File: config.mk
export PLATFORM = asap7
export DESIGN_NAME = spi_tx_sequencer_flat
export DESIGN_NICKNAME = d
export VERILOG_FILES = /design/src/rtl/spi_tx_sequencer_if.sv /design/src/rtl/spi_tx_sequencer.sv /design/src/flat_wrapper.sv
export SDC_FILE = /design/constraint.sdc
export NUM_CORES = 1
export LEC_CHECK = 0
export ABC_AREA = 0
export BUFFER_PORTS_ARGS = -buffer_cell BUFx4_ASAP7_75t_R
export CAP_MARGIN = 10
export CORE_ASPECT_RATIO = 1.4
export CORE_MARGIN = 1
export CORE_UTILIZATION = 50
export CORNER = TC
export DETAILED_ROUTE_END_ITERATION = 10
export PLACE_DENSITY = 0.78
export SLEW_MARGIN = 10
export SYNTH_ARGS = -nofsm -noshare
export SYNTH_HDL_FRONTEND = slang
export SYNTH_SLANG_ARGS = --single-unit
File: constraint.sdc
# times in ps, capacitances in fF
create_clock -name i_clk -period 370 [get_ports i_clk]
set_input_delay 18.5 -clock i_clk [delete_from_list [all_inputs] [get_ports i_clk]]
set_output_delay 18.5 -clock i_clk [all_outputs]
set_load 10 [all_outputs]
File: src/rtl/spi_tx_sequencer_if.sv
// Parallel link between the transmit sequencer and the SPI master core.
// The sequencer side uses the master modport, the SPI core side the slave modport.
interface spi_tx_sequencer_if #(
    parameter int WIDTH = 8
);
    logic [WIDTH-1:0] pdata;     // byte presented to the SPI core (i_PDATA)
    logic             valid;     // byte presented (i_valid)
    logic             ready;     // SPI core idle (o_ready)
    logic [WIDTH-1:0] rx_pdata;  // byte shifted in from MISO (P_DATA)

    modport master (
        output pdata,
        output valid,
        input  ready,
        input  rx_pdata
    );

    modport slave (
        input  pdata,
        input  valid,
        output ready,
        output rx_pdata
    );
endinterface

File: src/rtl/spi_tx_sequencer.sv
// Feeds host bytes from a small synchronous FIFO to an SPI master one at a
// time, paced by the master's ready flag, and returns each received byte to
// the host as a one-cycle strobe.
module spi_tx_sequencer #(
    parameter int WIDTH = 8,
    parameter int DEPTH = 8,
    parameter int AW    = 3
) (
    input  logic               i_clk,
    input  logic               i_rst,
    input  logic               i_wr_en,
    input  logic [WIDTH-1:0]   i_wr_data,
    input  logic               i_flush,
    output logic               o_full,
    output logic               o_empty,
    output logic [AW:0]        o_level,
    spi_tx_sequencer_if.master spi,
    output logic [WIDTH-1:0]   o_rx_data,
    output logic               o_rx_valid,
    output logic               o_busy,
    output logic [15:0]        o_tx_count
);

    typedef enum logic [1:0] {
        ST_IDLE      = 2'd0,
        ST_PRESENT   = 2'd1,
        ST_WAIT_DONE = 2'd2
    } state_t;

    state_t state_q, state_d;

    logic [WIDTH-1:0] mem [DEPTH];
    logic [AW-1:0]    wr_ptr_q, wr_ptr_d;
    logic [AW-1:0]    rd_ptr_q, rd_ptr_d;
    logic [AW:0]      level_q, level_d;
    logic             full_q, full_d;
    logic             empty_q, empty_d;
    logic [WIDTH-1:0] pdata_q;
    logic [WIDTH-1:0] rx_data_q, rx_data_d;
    logic             rx_valid_q, rx_valid_d;
    logic [15:0]      tx_count_q, tx_count_d;
    logic             pop;
    logic             push;

    // Transfer sequencing: pop on IDLE->PRESENT, capture the rx byte on WAIT_DONE exit.
    always_comb begin
        state_d    = state_q;
        pop        = 1'b0;
        rx_data_d  = rx_data_q;
        rx_valid_d = 1'b0;
        tx_count_d = tx_count_q;
        case (state_q)
            ST_IDLE: begin
                if (!empty_q && spi.ready) begin
                    pop     = 1'b1;
                    state_d = ST_PRESENT;
                end
            end
            ST_PRESENT: begin
                // The master drops ready once it has latched the byte.
                if (!spi.ready) begin
                    state_d = ST_WAIT_DONE;
                end
            end
            ST_WAIT_DONE: begin
                if (spi.ready) begin
                    rx_data_d  = spi.rx_pdata;
                    rx_valid_d = 1'b1;
                    tx_count_d = tx_count_q + 16'd1;
                    state_d    = ST_IDLE;
                end
            end
            default: begin
                state_d = ST_IDLE;
            end
        endcase
        // Flush abandons any transfer in flight; the last rx byte is kept.
        if (i_flush) begin
            state_d    = ST_IDLE;
            pop        = 1'b0;
            rx_valid_d = 1'b0;
            tx_count_d = 16'd0;
        end
    end

    // FIFO bookkeeping: a pop in the same cycle frees a slot, so a write at full is accepted then.
    always_comb begin
        push     = i_wr_en && (!full_q || pop) && !i_flush;
        wr_ptr_d = wr_ptr_q + AW'(push);
        rd_ptr_d = rd_ptr_q + AW'(pop);
        level_d  = level_q;
        if (push && !pop) begin
            level_d = level_q + (AW+1)'(1);
        end else if (!push && pop) begin
            level_d = level_q - (AW+1)'(1);
        end
        if (i_flush) begin
            wr_ptr_d = '0;
            rd_ptr_d = '0;
            level_d  = '0;
        end
        full_d  = (level_d == (AW+1)'(DEPTH));
        empty_d = (level_d == '0);
    end

    // FIFO storage write port; contents need no reset since the pointers gate reads.
    always_ff @(posedge i_clk) begin
        if (push) begin
            mem[wr_ptr_q] <= i_wr_data;
        end
    end

    // Registered read of the FIFO head straight into the byte presented to the master.
    always_ff @(posedge i_clk) begin
        if (i_rst || i_flush) begin
            pdata_q <= '0;
        end else if (pop) begin
            pdata_q <= mem[rd_ptr_q];
        end
    end

    // State, pointer, flag and counter registers.
    always_ff @(posedge i_clk) begin
        if (i_rst) begin
            state_q    <= ST_IDLE;
            wr_ptr_q   <= '0;
            rd_ptr_q   <= '0;
            level_q    <= '0;
            full_q     <= 1'b0;
            empty_q    <= 1'b1;
            rx_data_q  <= '0;
            rx_valid_q <= 1'b0;
            tx_count_q <= 16'd0;
        end else begin
            state_q    <= state_d;
            wr_ptr_q   <= wr_ptr_d;
            rd_ptr_q   <= rd_ptr_d;
            level_q    <= level_d;
            full_q     <= full_d;
            empty_q    <= empty_d;
            rx_data_q  <= rx_data_d;
            rx_valid_q <= rx_valid_d;
            tx_count_q <= tx_count_d;
        end
    end

    assign spi.pdata  = pdata_q;
    assign spi.valid  = (state_q == ST_PRESENT);
    assign o_busy     = (state_q != ST_IDLE);
    assign o_full     = full_q;
    assign o_empty    = empty_q;
    assign o_level    = level_q;
    assign o_rx_data  = rx_data_q;
    assign o_rx_valid = rx_valid_q;
    assign o_tx_count = tx_count_q;

endmodule

File: src/flat_wrapper.sv
// flat-port wrapper written by rule: the top's interface ports become plain ports
module spi_tx_sequencer_flat 
#(
    parameter int WIDTH = 8,
    parameter int DEPTH = 8,
    parameter int AW    = 3
)
  (i_clk, i_rst, i_wr_en, i_wr_data, i_flush, o_full, o_empty, o_level, o_rx_data, o_rx_valid, o_busy, o_tx_count, spi_pdata, spi_valid, spi_ready, spi_rx_pdata);
  spi_tx_sequencer_if #(.WIDTH(WIDTH)) spi_i ();
  input  logic i_clk;
  input  logic i_rst;
  input  logic i_wr_en;
  input  logic [WIDTH-1:0] i_wr_data;
  input  logic i_flush;
  output logic o_full;
  output logic o_empty;
  output logic [AW:0] o_level;
  output logic [WIDTH-1:0] o_rx_data;
  output logic o_rx_valid;
  output logic o_busy;
  output logic [15:0] o_tx_count;
  output wire logic [$bits(spi_i.pdata)-1:0] spi_pdata;
  output wire logic [$bits(spi_i.valid)-1:0] spi_valid;
  input wire logic [$bits(spi_i.ready)-1:0] spi_ready;
  input wire logic [$bits(spi_i.rx_pdata)-1:0] spi_rx_pdata;
  assign spi_pdata = spi_i.pdata;
  assign spi_valid = spi_i.valid;
  assign spi_i.ready = spi_ready;
  assign spi_i.rx_pdata = spi_rx_pdata;
  spi_tx_sequencer #(.WIDTH(WIDTH), .DEPTH(DEPTH), .AW(AW)) u_core (.i_clk(i_clk), .i_rst(i_rst), .i_wr_en(i_wr_en), .i_wr_data(i_wr_data), .i_flush(i_flush), .o_full(o_full), .o_empty(o_empty), .o_level(o_level), .spi(spi_i), .o_rx_data(o_rx_data), .o_rx_valid(o_rx_valid), .o_busy(o_busy), .o_tx_count(o_tx_count));
endmodule
==> results of run 1 <==
## logic make-up after synthesis
kind of cell | Yosys count | synth area share (%)
and+or+nand+nor | 206 | 24.6
AOI/OAI and AO/OA | 146 | 19.9
xor gates and xnor gates | 11 | 2.36
buffers and inverters | 123 | 10.1
DFF | 111 | 43.0
## sequential cells by signal, summed over array words and instances, names as in the netlist
name / cells
u_core.mem: 64
u_core.o_empty: 1
u_core.o_full: 1
u_core.o_level: 4
u_core.o_rx_data: 8
u_core.o_rx_valid: 1
u_core.o_tx_count: 16
u_core.rd_ptr_q: 3
u_core.spi.pdata: 8
u_core.state_q: 2
u_core.wr_ptr_q: 3
## layout make-up
cell class,count,area (µm²)
Clock inverter,6,1.02
Clock buffer,10,1.12
Inverter,82,3.59
Fill cell,721,60.8
Sequential cell,111,32.4
Timing Repair Buffer,113,10.3
Tap cell,106,3.09
Multi-Input combinational cell,363,35.3
## routing by layer
layer | routed length (µm) | global-route usage, % | part of all wire, %
M6 | 0 | 0 | 0
M7 | 0 | 0 | 0
M3 | 705 | 18.3 | 52
M4 | 110 | 1.74 | 8.1
M2 | 514 | 17.6 | 38
M5 | 24 | 2.30 | 1.8
## Yosys cell counts (all sizes together)
cell type / number / area, µm²
DFFHQN: 111 / 32.4
INV: 82 / 3.59
AO21: 75 / 6.56
NOR2: 72 / 6.30
OA211: 53 / 6.18
NAND2: 45 / 3.94
BUF: 41 / 4.01
OR3: 31 / 2.71
AND3: 18 / 1.60
AND2: 14 / 1.22
XNOR2: 11 / 1.78
AND4: 10 / 1.04
OAI21: 10 / 1.17
OA21: 4 / 0.408
OR2: 4 / 0.350
OR4: 4 / 0.408
OR5: 4 / 0.467
AND5: 3 / 0.350
AO31: 1 / 0.233
AO32: 1 / 0.117
AOI211: 1 / 0.175
AOI21: 1 / 0.117
NOR3: 1 / 0.160
## critical path, stage by stage (launching register included)
cell      delay (ps)
DFFHQNx1          69
OR3x1             43
OR5x1             70
OR5x1             80
OAI21x1           20
AND3x2            29
## power breakdown
| group | leakage [µW] | switching, µW | internal, µW |
|---|---|---|---|
| clock | 0.00213 | 124 | 65.8 |
| combinational | 0.0585 | 33.2 | 43.2 |
| sequential | 0.0242 | 12.5 | 376 |
| total | 0.0849 | 169 | 485 |
## stage by stage
stage               instances  worst slack [ps]
floorplan                 597              63.7
global placement          737              52.1
detailed placement        737              47.2
CTS                       783              45.0
global route              791              37.1
finish                    791              44.4
## final timing paths
kind | to | slack [ps] | depth (start not counted)
setup / recovery | u_core.o_tx_count[10]$_SDFFE_PP0P_ | 44 | 5
hold / removal | u_core.o_level[0]$_SDFF_PP0_ | 9 | 4
setup reg to reg | u_core.o_tx_count[10]$_SDFFE_PP0P_ | 44 | 5
hold reg to reg | u_core.o_tx_count[1]$_SDFFE_PP0P_ | 67 | 2
==> metrics, run 1 <==
CTS Buf Count=9; post-route core utilization=58.8%; via count of the first global-routing pass=4800; number of design-rule violations left by the first detailed-router iteration=94; kind of start point of the critical path=flip-flop; number of placement rows=53; status=finished clean; Post CTS Setup Buffer Count=0; number of hold-repair buffers added at the cts stage=30; post-layout instance area=86.8 µm²; area of the core region=roughly 150 µm²; clock latency on the worst-skew pair=69 ps; placed standard-cell area=between 80 and 90 µm²; pin count of the biggest net entering global routing=68; overall die area=204 µm²; library cell used as clock root buffer=BUFx4; total routing usage reported by global routing=8.27%; layout overhead on the synthesized area=15.3%; setup repair after global routing missed its margin=no; final sum of negative setup slack=0 ps; skew final=6.12 ps; Antenna Cells=0; clock period minus worst slack=326 ps; global-route wire length before repair=2210 µm; arrival time at the worst endpoint=around 380 ps; number of H-tree levels=3; post-route worst hold slack=between 9 and 10 ps; pins over their slew limit=0; worst supply voltage drop on vdd=0.00300 V; Post-route DRC=0; kind of capture point of the worst setup path=flip-flop; gate count after technology mapping=597; half-perimeter wire length of the detailed placement result=around 940 µm; startpoint of the most critical setup path=u_core.o_tx_count[1]$_SDFFE_PP0P_; share of layout cells above drive strength 1=32.0%; start-to-end type of the worst setup path=reg -> reg; # IOs=62; sequential area share after synthesis=a little over two fifths; overall power consumption=between 600 and 700 µW; static leakage=0.0849 µW; synthesized net count=618; post-cts resize count=0; Hold Path Class=in -> reg; DR vias/cell=6.36; wire length per cell after detailed routing=1.71 µm; maxcap violations=0; post-synthesis area per instance=0.126 µm²; starting utilization of the core area=about half; WP data required=425 ps; commonest cells after routing, fill and taps aside=DFFHQNx1 (110), INVx1 (82), AO21x1 (75); Routability Congestion=just over 0.5; number of buffers inserted by port buffering=61; Critical R2R Launch=u_core.o_tx_count[1]$_SDFFE_PP0P_; clock transition at the registers of the reported paths=33 ps; Final Cycle Share=88.0%; detailed-routing iteration count for the pre-antenna-repair pass=4; commonest non-fill, non-tap cell in the layout=DFFHQNx1; crit-path max FO=7; TritonCTS clock tree=built; Fin. Hold Viols=0; Cell Pwr Density=7550 nW/µm²; total detailed-routing wirelength=1360 µm; register bit total from synthesis=111; transition at the pin with the smallest max-transition slack=125 ps; vias post-DR=5030; setup violation total in the final timing report=0; final antenna-violating net count=0; Max Clock Freq=3070 MHz; total standard cell area after synthesis=~75 µm²; worst min-delay path startpoint=i_wr_en; yosys synthesis warning count=1; final layout net count=701; Overflow after GRT=0; largest buffer count on any clock path=2; width of the die=12.4 µm; Rel. slew slack=61.1%; Die H=around 17 µm; Num Clock Sinks=roughly 110; number of unique standard cell types used by synthesis=29
(Power assumes the default switching activity.)
==> run 2: changes to the inputs <==
--- a/config.mk
+++ b/config.mk
@@ -13,7 +13,7 @@
 export CORE_UTILIZATION = 50
 export CORNER = TC
 export DETAILED_ROUTE_END_ITERATION = 10
-export PLACE_DENSITY = 0.78
+export PLACE_DENSITY = 0.68
 export SLEW_MARGIN = 10
 export SYNTH_ARGS = -nofsm -noshare
 export SYNTH_HDL_FRONTEND = slang
==> metrics, run 2 (same netlist as run 1, synthesis figures left out) <==
status=finished clean; Cell Pwr Density=7890 nW/µm² (+4.5%); clock period minus worst slack=323 ps (-2.44 ps); area of the core region=148 µm² (unchanged); Post-route DRC=0 (unchanged); width of the die=12.4 µm (unchanged); Die H=16.5 µm (unchanged); final layout net count=701 (unchanged); Max Clock Freq=3090 MHz (+0.75%); half-perimeter wire length of the detailed placement result=926 µm (-1.3%); startpoint of the most critical setup path=u_core.o_tx_count[1]$_SDFFE_PP0P_; Antenna Cells=0 (unchanged); Final Cycle Share=87.3% (-0.66 points); post-cts resize count=0 (unchanged); starting utilization of the core area=51.0% (unchanged); register with the highest flop count=u_core.mem; Hold Path Class=in -> reg; Sequential Area=32.4 µm² (unchanged); clock transition at the registers of the reported paths=29 ps (-3 ps); commonest non-fill, non-tap cell in the layout=DFFHQNx1; library cell used as clock root buffer=BUFx4; post-route worst hold slack=5.36 ps (-4.00 ps); number of H-tree levels=3 (unchanged); arrival time at the worst endpoint=376 ps (-4 ps); internal power=528 µW (+8.8%); total detailed-routing wirelength=1370 µm (+0.89%); clock share of power=32.0% (+3.0 points); skew final=5.85 ps (-0.277 ps); start-to-end type of the worst setup path=reg -> reg; number of buffers inserted by port buffering=61 (unchanged); vias post-DR=5070 (+0.80%); total routing usage reported by global routing=8.32% (+0.045 points); fillcell total=828 (+15%); global-route wire length before repair=2190 µm (-0.95%); share of layout cells above drive strength 1=32.0% (unchanged); wire length per cell after detailed routing=1.73 µm (+0.89%); detailed-routing iteration count for the pre-antenna-repair pass=3 (-1); WP data required=423 ps (-2 ps); setup violation total in the final timing report=0 (unchanged); worst supply voltage drop on vdd=0.00445 V (+48%); layout overhead on the synthesized area=15.4% (about the same); Num Clock Sinks=111 (unchanged); # IOs=62 (unchanged); Hold Crit Depth=3 (-1); via count of the first global-routing pass=4804 (+0.083%); kind of capture point of the worst setup path=flip-flop; pin count of the biggest net entering global routing=68 (unchanged); switching fraction of total power=22.8% (-3.0 points); post-route core utilization=58.8% (about the same); worst min-delay path startpoint=spi_rx_pdata[1]; final antenna-violating net count=0 (unchanged); post-layout instance area=86.8 µm² (about the same); crit-path max FO=7 (unchanged); Register-to-Register Path Depth=5 (unchanged); Comb power frac=11.1% (-0.6 points); flip-flop count of the largest register after layout=64 (unchanged); largest buffer count on any clock path=2 (unchanged); Fin. Hold Viols=0 (unchanged); DP Cell Count=736 (-0.14%); Overflow after GRT=0 (unchanged); Rel. slew slack=30.0% (-31 points); TritonCTS clock tree=built; placed standard-cell area=81.8 µm² (about the same); CTS Buf Count=9 (unchanged); final sum of negative setup slack=0 ps (unchanged); maxcap violations=0 (unchanged); Routability Congestion=0.520 (+0.27%); final standard cell count with taps included and fillers excluded=791 (unchanged); number of design-rule violations left by the first detailed-router iteration=138 (+47%); DR vias/cell=6.41 (+0.80%); transition at the pin with the smallest max-transition slack=224 ps (+99.5 ps); Critical R2R Launch=u_core.o_tx_count[1]$_SDFFE_PP0P_; Switching Power=156 µW (-7.8%); multi-input logic area=35.3 µm² (unchanged); setup repair after global routing missed its margin=no; number of placement rows=53 (unchanged); commonest cells after routing, fill and taps aside=DFFHQNx1 (110), INVx1 (82), AO21x1 (75); overall die area=204 µm² (unchanged); proportion of power drawn by flip-flops and latches=56.8% (-2.6 points); pins over their slew limit=0 (unchanged); clock latency on the worst-skew pair=68 ps (about the same); kind of start point of the critical path=flip-flop; static leakage=0.0857 µW (+0.98%)
==> run 2: power groups by stage <==
stage / registers [µW] / logic [µW] / clock network, µW
2_1_floorplan: 403 / 57.0 / 0
3_3_place_gp: 404 / 68.3 / 0
3_5_place_dp: 404 / 68.8 / 0
4_1_cts: 389 / 74.5 / 222
5_1_grt: 390 / 80.0 / 231
6_report: 389 / 76.1 / 219
==> run 2: worst paths after layout <==
kind,endpoint,slack (ps)
min reg2reg,u_core.o_tx_count[13]$_SDFFE_PP0P_,69
max reg2reg,u_core.o_tx_count[9]$_SDFFE_PP0P_,47
max,u_core.o_tx_count[9]$_SDFFE_PP0P_,47
min,u_core.o_rx_data[1]$_SDFFE_PP0P_,5
==> run 2: layout make-up <==
cell class | count | share of cell area [%]
clock buffer | 16 | 2.47
inverter | 82 | 4.13
multi-input combinational | 363 | 40.6
sequential | 111 | 37.3
tap | 106 | 3.56
timing repair buffer | 113 | 11.9
==> run 2: worst max-delay path: stages (launching register included) <==
cell and delay [ps]:
DFFHQNx1 68, OR3x1 42, OR5x1 69, OR5x1 79, OAI21x1 20, AND3x2 30
==> run 2: timing repair <==
action	in CTS	in global routing
setup buffers	0	0
hold buffers	30	9
hold endpoints to repair	76	18
setup endpoints to repair	0	0
==> run 2: metal layers <==
layer	global-route usage [%]	vias to the layer above	routed length, µm
M1	-	2138	-
M2	17.1	2709	521
M3	18.5	193	709
M4	2.08	30	104
M5	2.48	0	32
M6	0	0	0
M7	0	-	0
==> run 2: per-stage QoR <==
step,setup WS (ps),total power (µW)
floorplan,63.7,460
global placement,50.9,473
detailed placement,47.6,473
CTS,46.5,685
global route,34.8,701
finish,46.9,685
==> run 3: changes to the inputs <==
--- a/config.mk
+++ b/config.mk
@@ -8,7 +8,6 @@
 export ABC_AREA = 0
 export BUFFER_PORTS_ARGS = -buffer_cell BUFx4_ASAP7_75t_R
 export CAP_MARGIN = 10
-export CORE_ASPECT_RATIO = 1.4
 export CORE_MARGIN = 1
 export CORE_UTILIZATION = 50
 export CORNER = TC
==> metrics, run 3 (same netlist as run 1, synthesis figures left out) <==
status=finished clean; pin count of the biggest net entering global routing=68 (unchanged); static leakage=0.0846 µW (-1.3%); slack of the worst reg-to-reg path=47 ps (about the same); crit-path max cell delay=80 ps (about the same); maxcap violations=0 (unchanged); overall die area=204 µm² (-0.35%); register with the highest flop count=u_core.mem; min setup slack post-route=47.2 ps (+0.295 ps); crit-path max FO=7 (unchanged); Fin. Hold Viols=0 (unchanged); arrival time at the worst endpoint=377 ps (about the same); library cell used as clock root buffer=BUFx4; vias post-DR=5041 (-0.57%); Hold Crit Depth=3 (unchanged); DP Cell Count=721 (-2.0%); commonest non-fill, non-tap cell in the layout=DFFHQNx1; post-route worst hold slack=5.25 ps (-0.112 ps); Hold Crit Endpoint=u_core.o_rx_data[4]$_SDFFE_PP0P_; Post CTS Setup Buffer Count=0 (unchanged); number of design-rule violations left by the first detailed-router iteration=134 (-2.9%); internal power=485 µW (-8.2%); setup violation total in the final timing report=0 (unchanged); switching fraction of total power=24.1% (+1.3 points); DR vias/cell=6.52 (+1.7%); proportion of power drawn by flip-flops and latches=60.8% (+4.0 points); Antenna Cells=0 (unchanged); share of layout cells above drive strength 1=31.8% (-0.20 points); total detailed-routing wirelength=1340 µm (-1.9%); clock transition at the registers of the reported paths=28 ps (about the same); area of the core region=148 µm² (+0.46%); worst min-delay path startpoint=spi_rx_pdata[4]; Sequential Area=32.4 µm² (unchanged); via count of the first global-routing pass=4639 (-3.4%); final standard cell count with taps included and fillers excluded=773 (-2.3%); transition at the pin with the smallest max-transition slack=210 ps (-14.4 ps); total routing usage reported by global routing=8.18% (-0.14 points); skew final=5.76 ps (-0.0889 ps); Critical R2R Launch=u_core.o_tx_count[1]$_SDFFE_PP0P_; multi-input logic area=35.3 µm² (unchanged); Rel. slew slack=34.5% (+4.5 points); Overflow after GRT=0 (unchanged); global-route wire length before repair=2170 µm (-0.82%); Final Cycle Share=87.3% (about the same); fillcell total=779 (-5.9%); wire length per cell after detailed routing=1.73 µm (+0.38%); WP data required=424 ps (about the same); final antenna-violating net count=0 (unchanged); width of the die=14.3 µm (+15%); pins over their slew limit=0 (unchanged); Die H=14.3 µm (-14%); worst supply voltage drop on vdd=0.00255 V (-43%); Register-to-Register Path Depth=5 (unchanged); start-to-end type of the worst setup path=reg -> reg; final layout net count=699 (-0.29%); clock latency on the worst-skew pair=68 ps (about the same); Switching Power=154 µW (-1.3%); TritonCTS clock tree=built; Most Frequent Cell on Critical Path=OR5x1; clock period minus worst slack=323 ps (-0.295 ps); cell with the largest stage delay on the worst path=OR5x1; worst setup slack before clock tree synthesis=48.1 ps (+0.499 ps); Num Clock Sinks=111 (unchanged); CTS Buf Count=9 (unchanged); number of H-tree levels=3 (unchanged); largest buffer count on any clock path=2 (unchanged); number of hold-repair buffers added at the cts stage=31 (+3.3%); detailed-routing iteration count for the pre-antenna-repair pass=3 (unchanged); Hold Path Class=in -> reg; number of placement rows=45 (-15%); post-cts resize count=0 (unchanged); half-perimeter wire length of the detailed placement result=903 µm (-2.5%); Post-route DRC=0 (unchanged); Max Clock Freq=3100 MHz (about the same); flip-flop count of the largest register after layout=64 (unchanged); kind of start point of the critical path=flip-flop; clock share of power=27.4% (-4.6 points); Routability Congestion=0.543 (+4.5%); Comb power frac=11.8% (+0.7 points); post-layout instance area=85.6 µm² (-1.4%); placed standard-cell area=81.4 µm² (-0.46%); kind of capture point of the worst setup path=flip-flop; final sum of negative setup slack=0 ps (unchanged); setup repair after global routing missed its margin=no; starting utilization of the core area=50.7% (-0.24 points); number of buffers inserted by port buffering=61 (unchanged); cell-by-cell listing of the critical path=OR3x1 > OR5x1 > OR5x1 > OAI21x1 > AND3x2; number of buffer and inverter stages on the critical path=0 (unchanged); commonest cells after routing, fill and taps aside=DFFHQNx1 (110), INVx1 (82), AO21x1 (75); # IOs=62 (unchanged); Cell Pwr Density=7470 nW/µm² (-5.3%); Crit Reg-Reg Endpoint=u_core.o_tx_count[9]$_SDFFE_PP0P_; layout overhead on the synthesized area=13.7%; family of cells with the greatest summed delay on the critical path=simple AND/OR/NAND/NOR gates
[run 3: worst min-delay path, stage by stage]
cell	delay (ps)
BUFx2	15
BUFx4	24
OA211x2	31
[run 3: routing by layer]
metal  share of wire (%)  vias to the layer above  global-route usage (%)  routed length, µm
M4                   6.7                       28                    2.89                 90
M7                     0                        -                       0                  0
M2                    43                     2664                    18.6                576
M3                    48                      215                    16.4                648
M6                     0                        0                       0                  0
M5                   1.9                        0                    1.83                 25
M1                     -                     2134                       -                  -
[run 3: worst max path at each step]
| stage | startpoint | to | slack [ps] | cells after the start |
|---|---|---|---|---|
| floorplan | u_core.o_tx_count[1]$_SDFFE_PP0P_ | u_core.o_tx_count[9]$_SDFFE_PP0P_ | 64 | 7 |
| detailed placement | u_core.o_tx_count[1]$_SDFFE_PP0P_ | u_core.o_tx_count[9]$_SDFFE_PP0P_ | 48 | 5 |
| global placement | u_core.o_tx_count[1]$_SDFFE_PP0P_ | u_core.o_tx_count[10]$_SDFFE_PP0P_ | 51 | 5 |
| global route | u_core.o_tx_count[0]$_SDFFE_PP0P_ | u_core.o_tx_count[9]$_SDFFE_PP0P_ | 38 | 5 |
| CTS | u_core.o_tx_count[1]$_SDFFE_PP0P_ | u_core.o_tx_count[9]$_SDFFE_PP0P_ | 48 | 5 |
| finish | u_core.o_tx_count[1]$_SDFFE_PP0P_ | u_core.o_tx_count[9]$_SDFFE_PP0P_ | 47 | 5 |
[run 3: cell type report]
type	instances	share of cell area [%]
Timing Repair Buffer	111	11.9
Clock buffer	15	1.69
Multi-Input combinational cell	363	41.2
Tap cell	90	3.07
Clock inverter	1	0.0852
Inverter	82	4.19
Sequential cell	111	37.8
[run 3: through the flow]
stage | power (µW) | util (%)
2_1_floorplan | 460 | -
3_3_place_gp | 473 | 54.9
3_5_place_dp | 473 | 54.9
4_1_cts | 642 | 57.5
5_1_grt | 658 | 57.7
6_report | 639 | 57.7
[run 3: power by group through the flow]
stage,sequential (µW),combinational (µW),clock [µW]
after floorplan,403,57.0,0
after global placement,404,68.3,0
after detailed placement,404,68.7,0
after CTS,389,74.7,179
after global routing,390,79.1,190
final,389,75.4,175
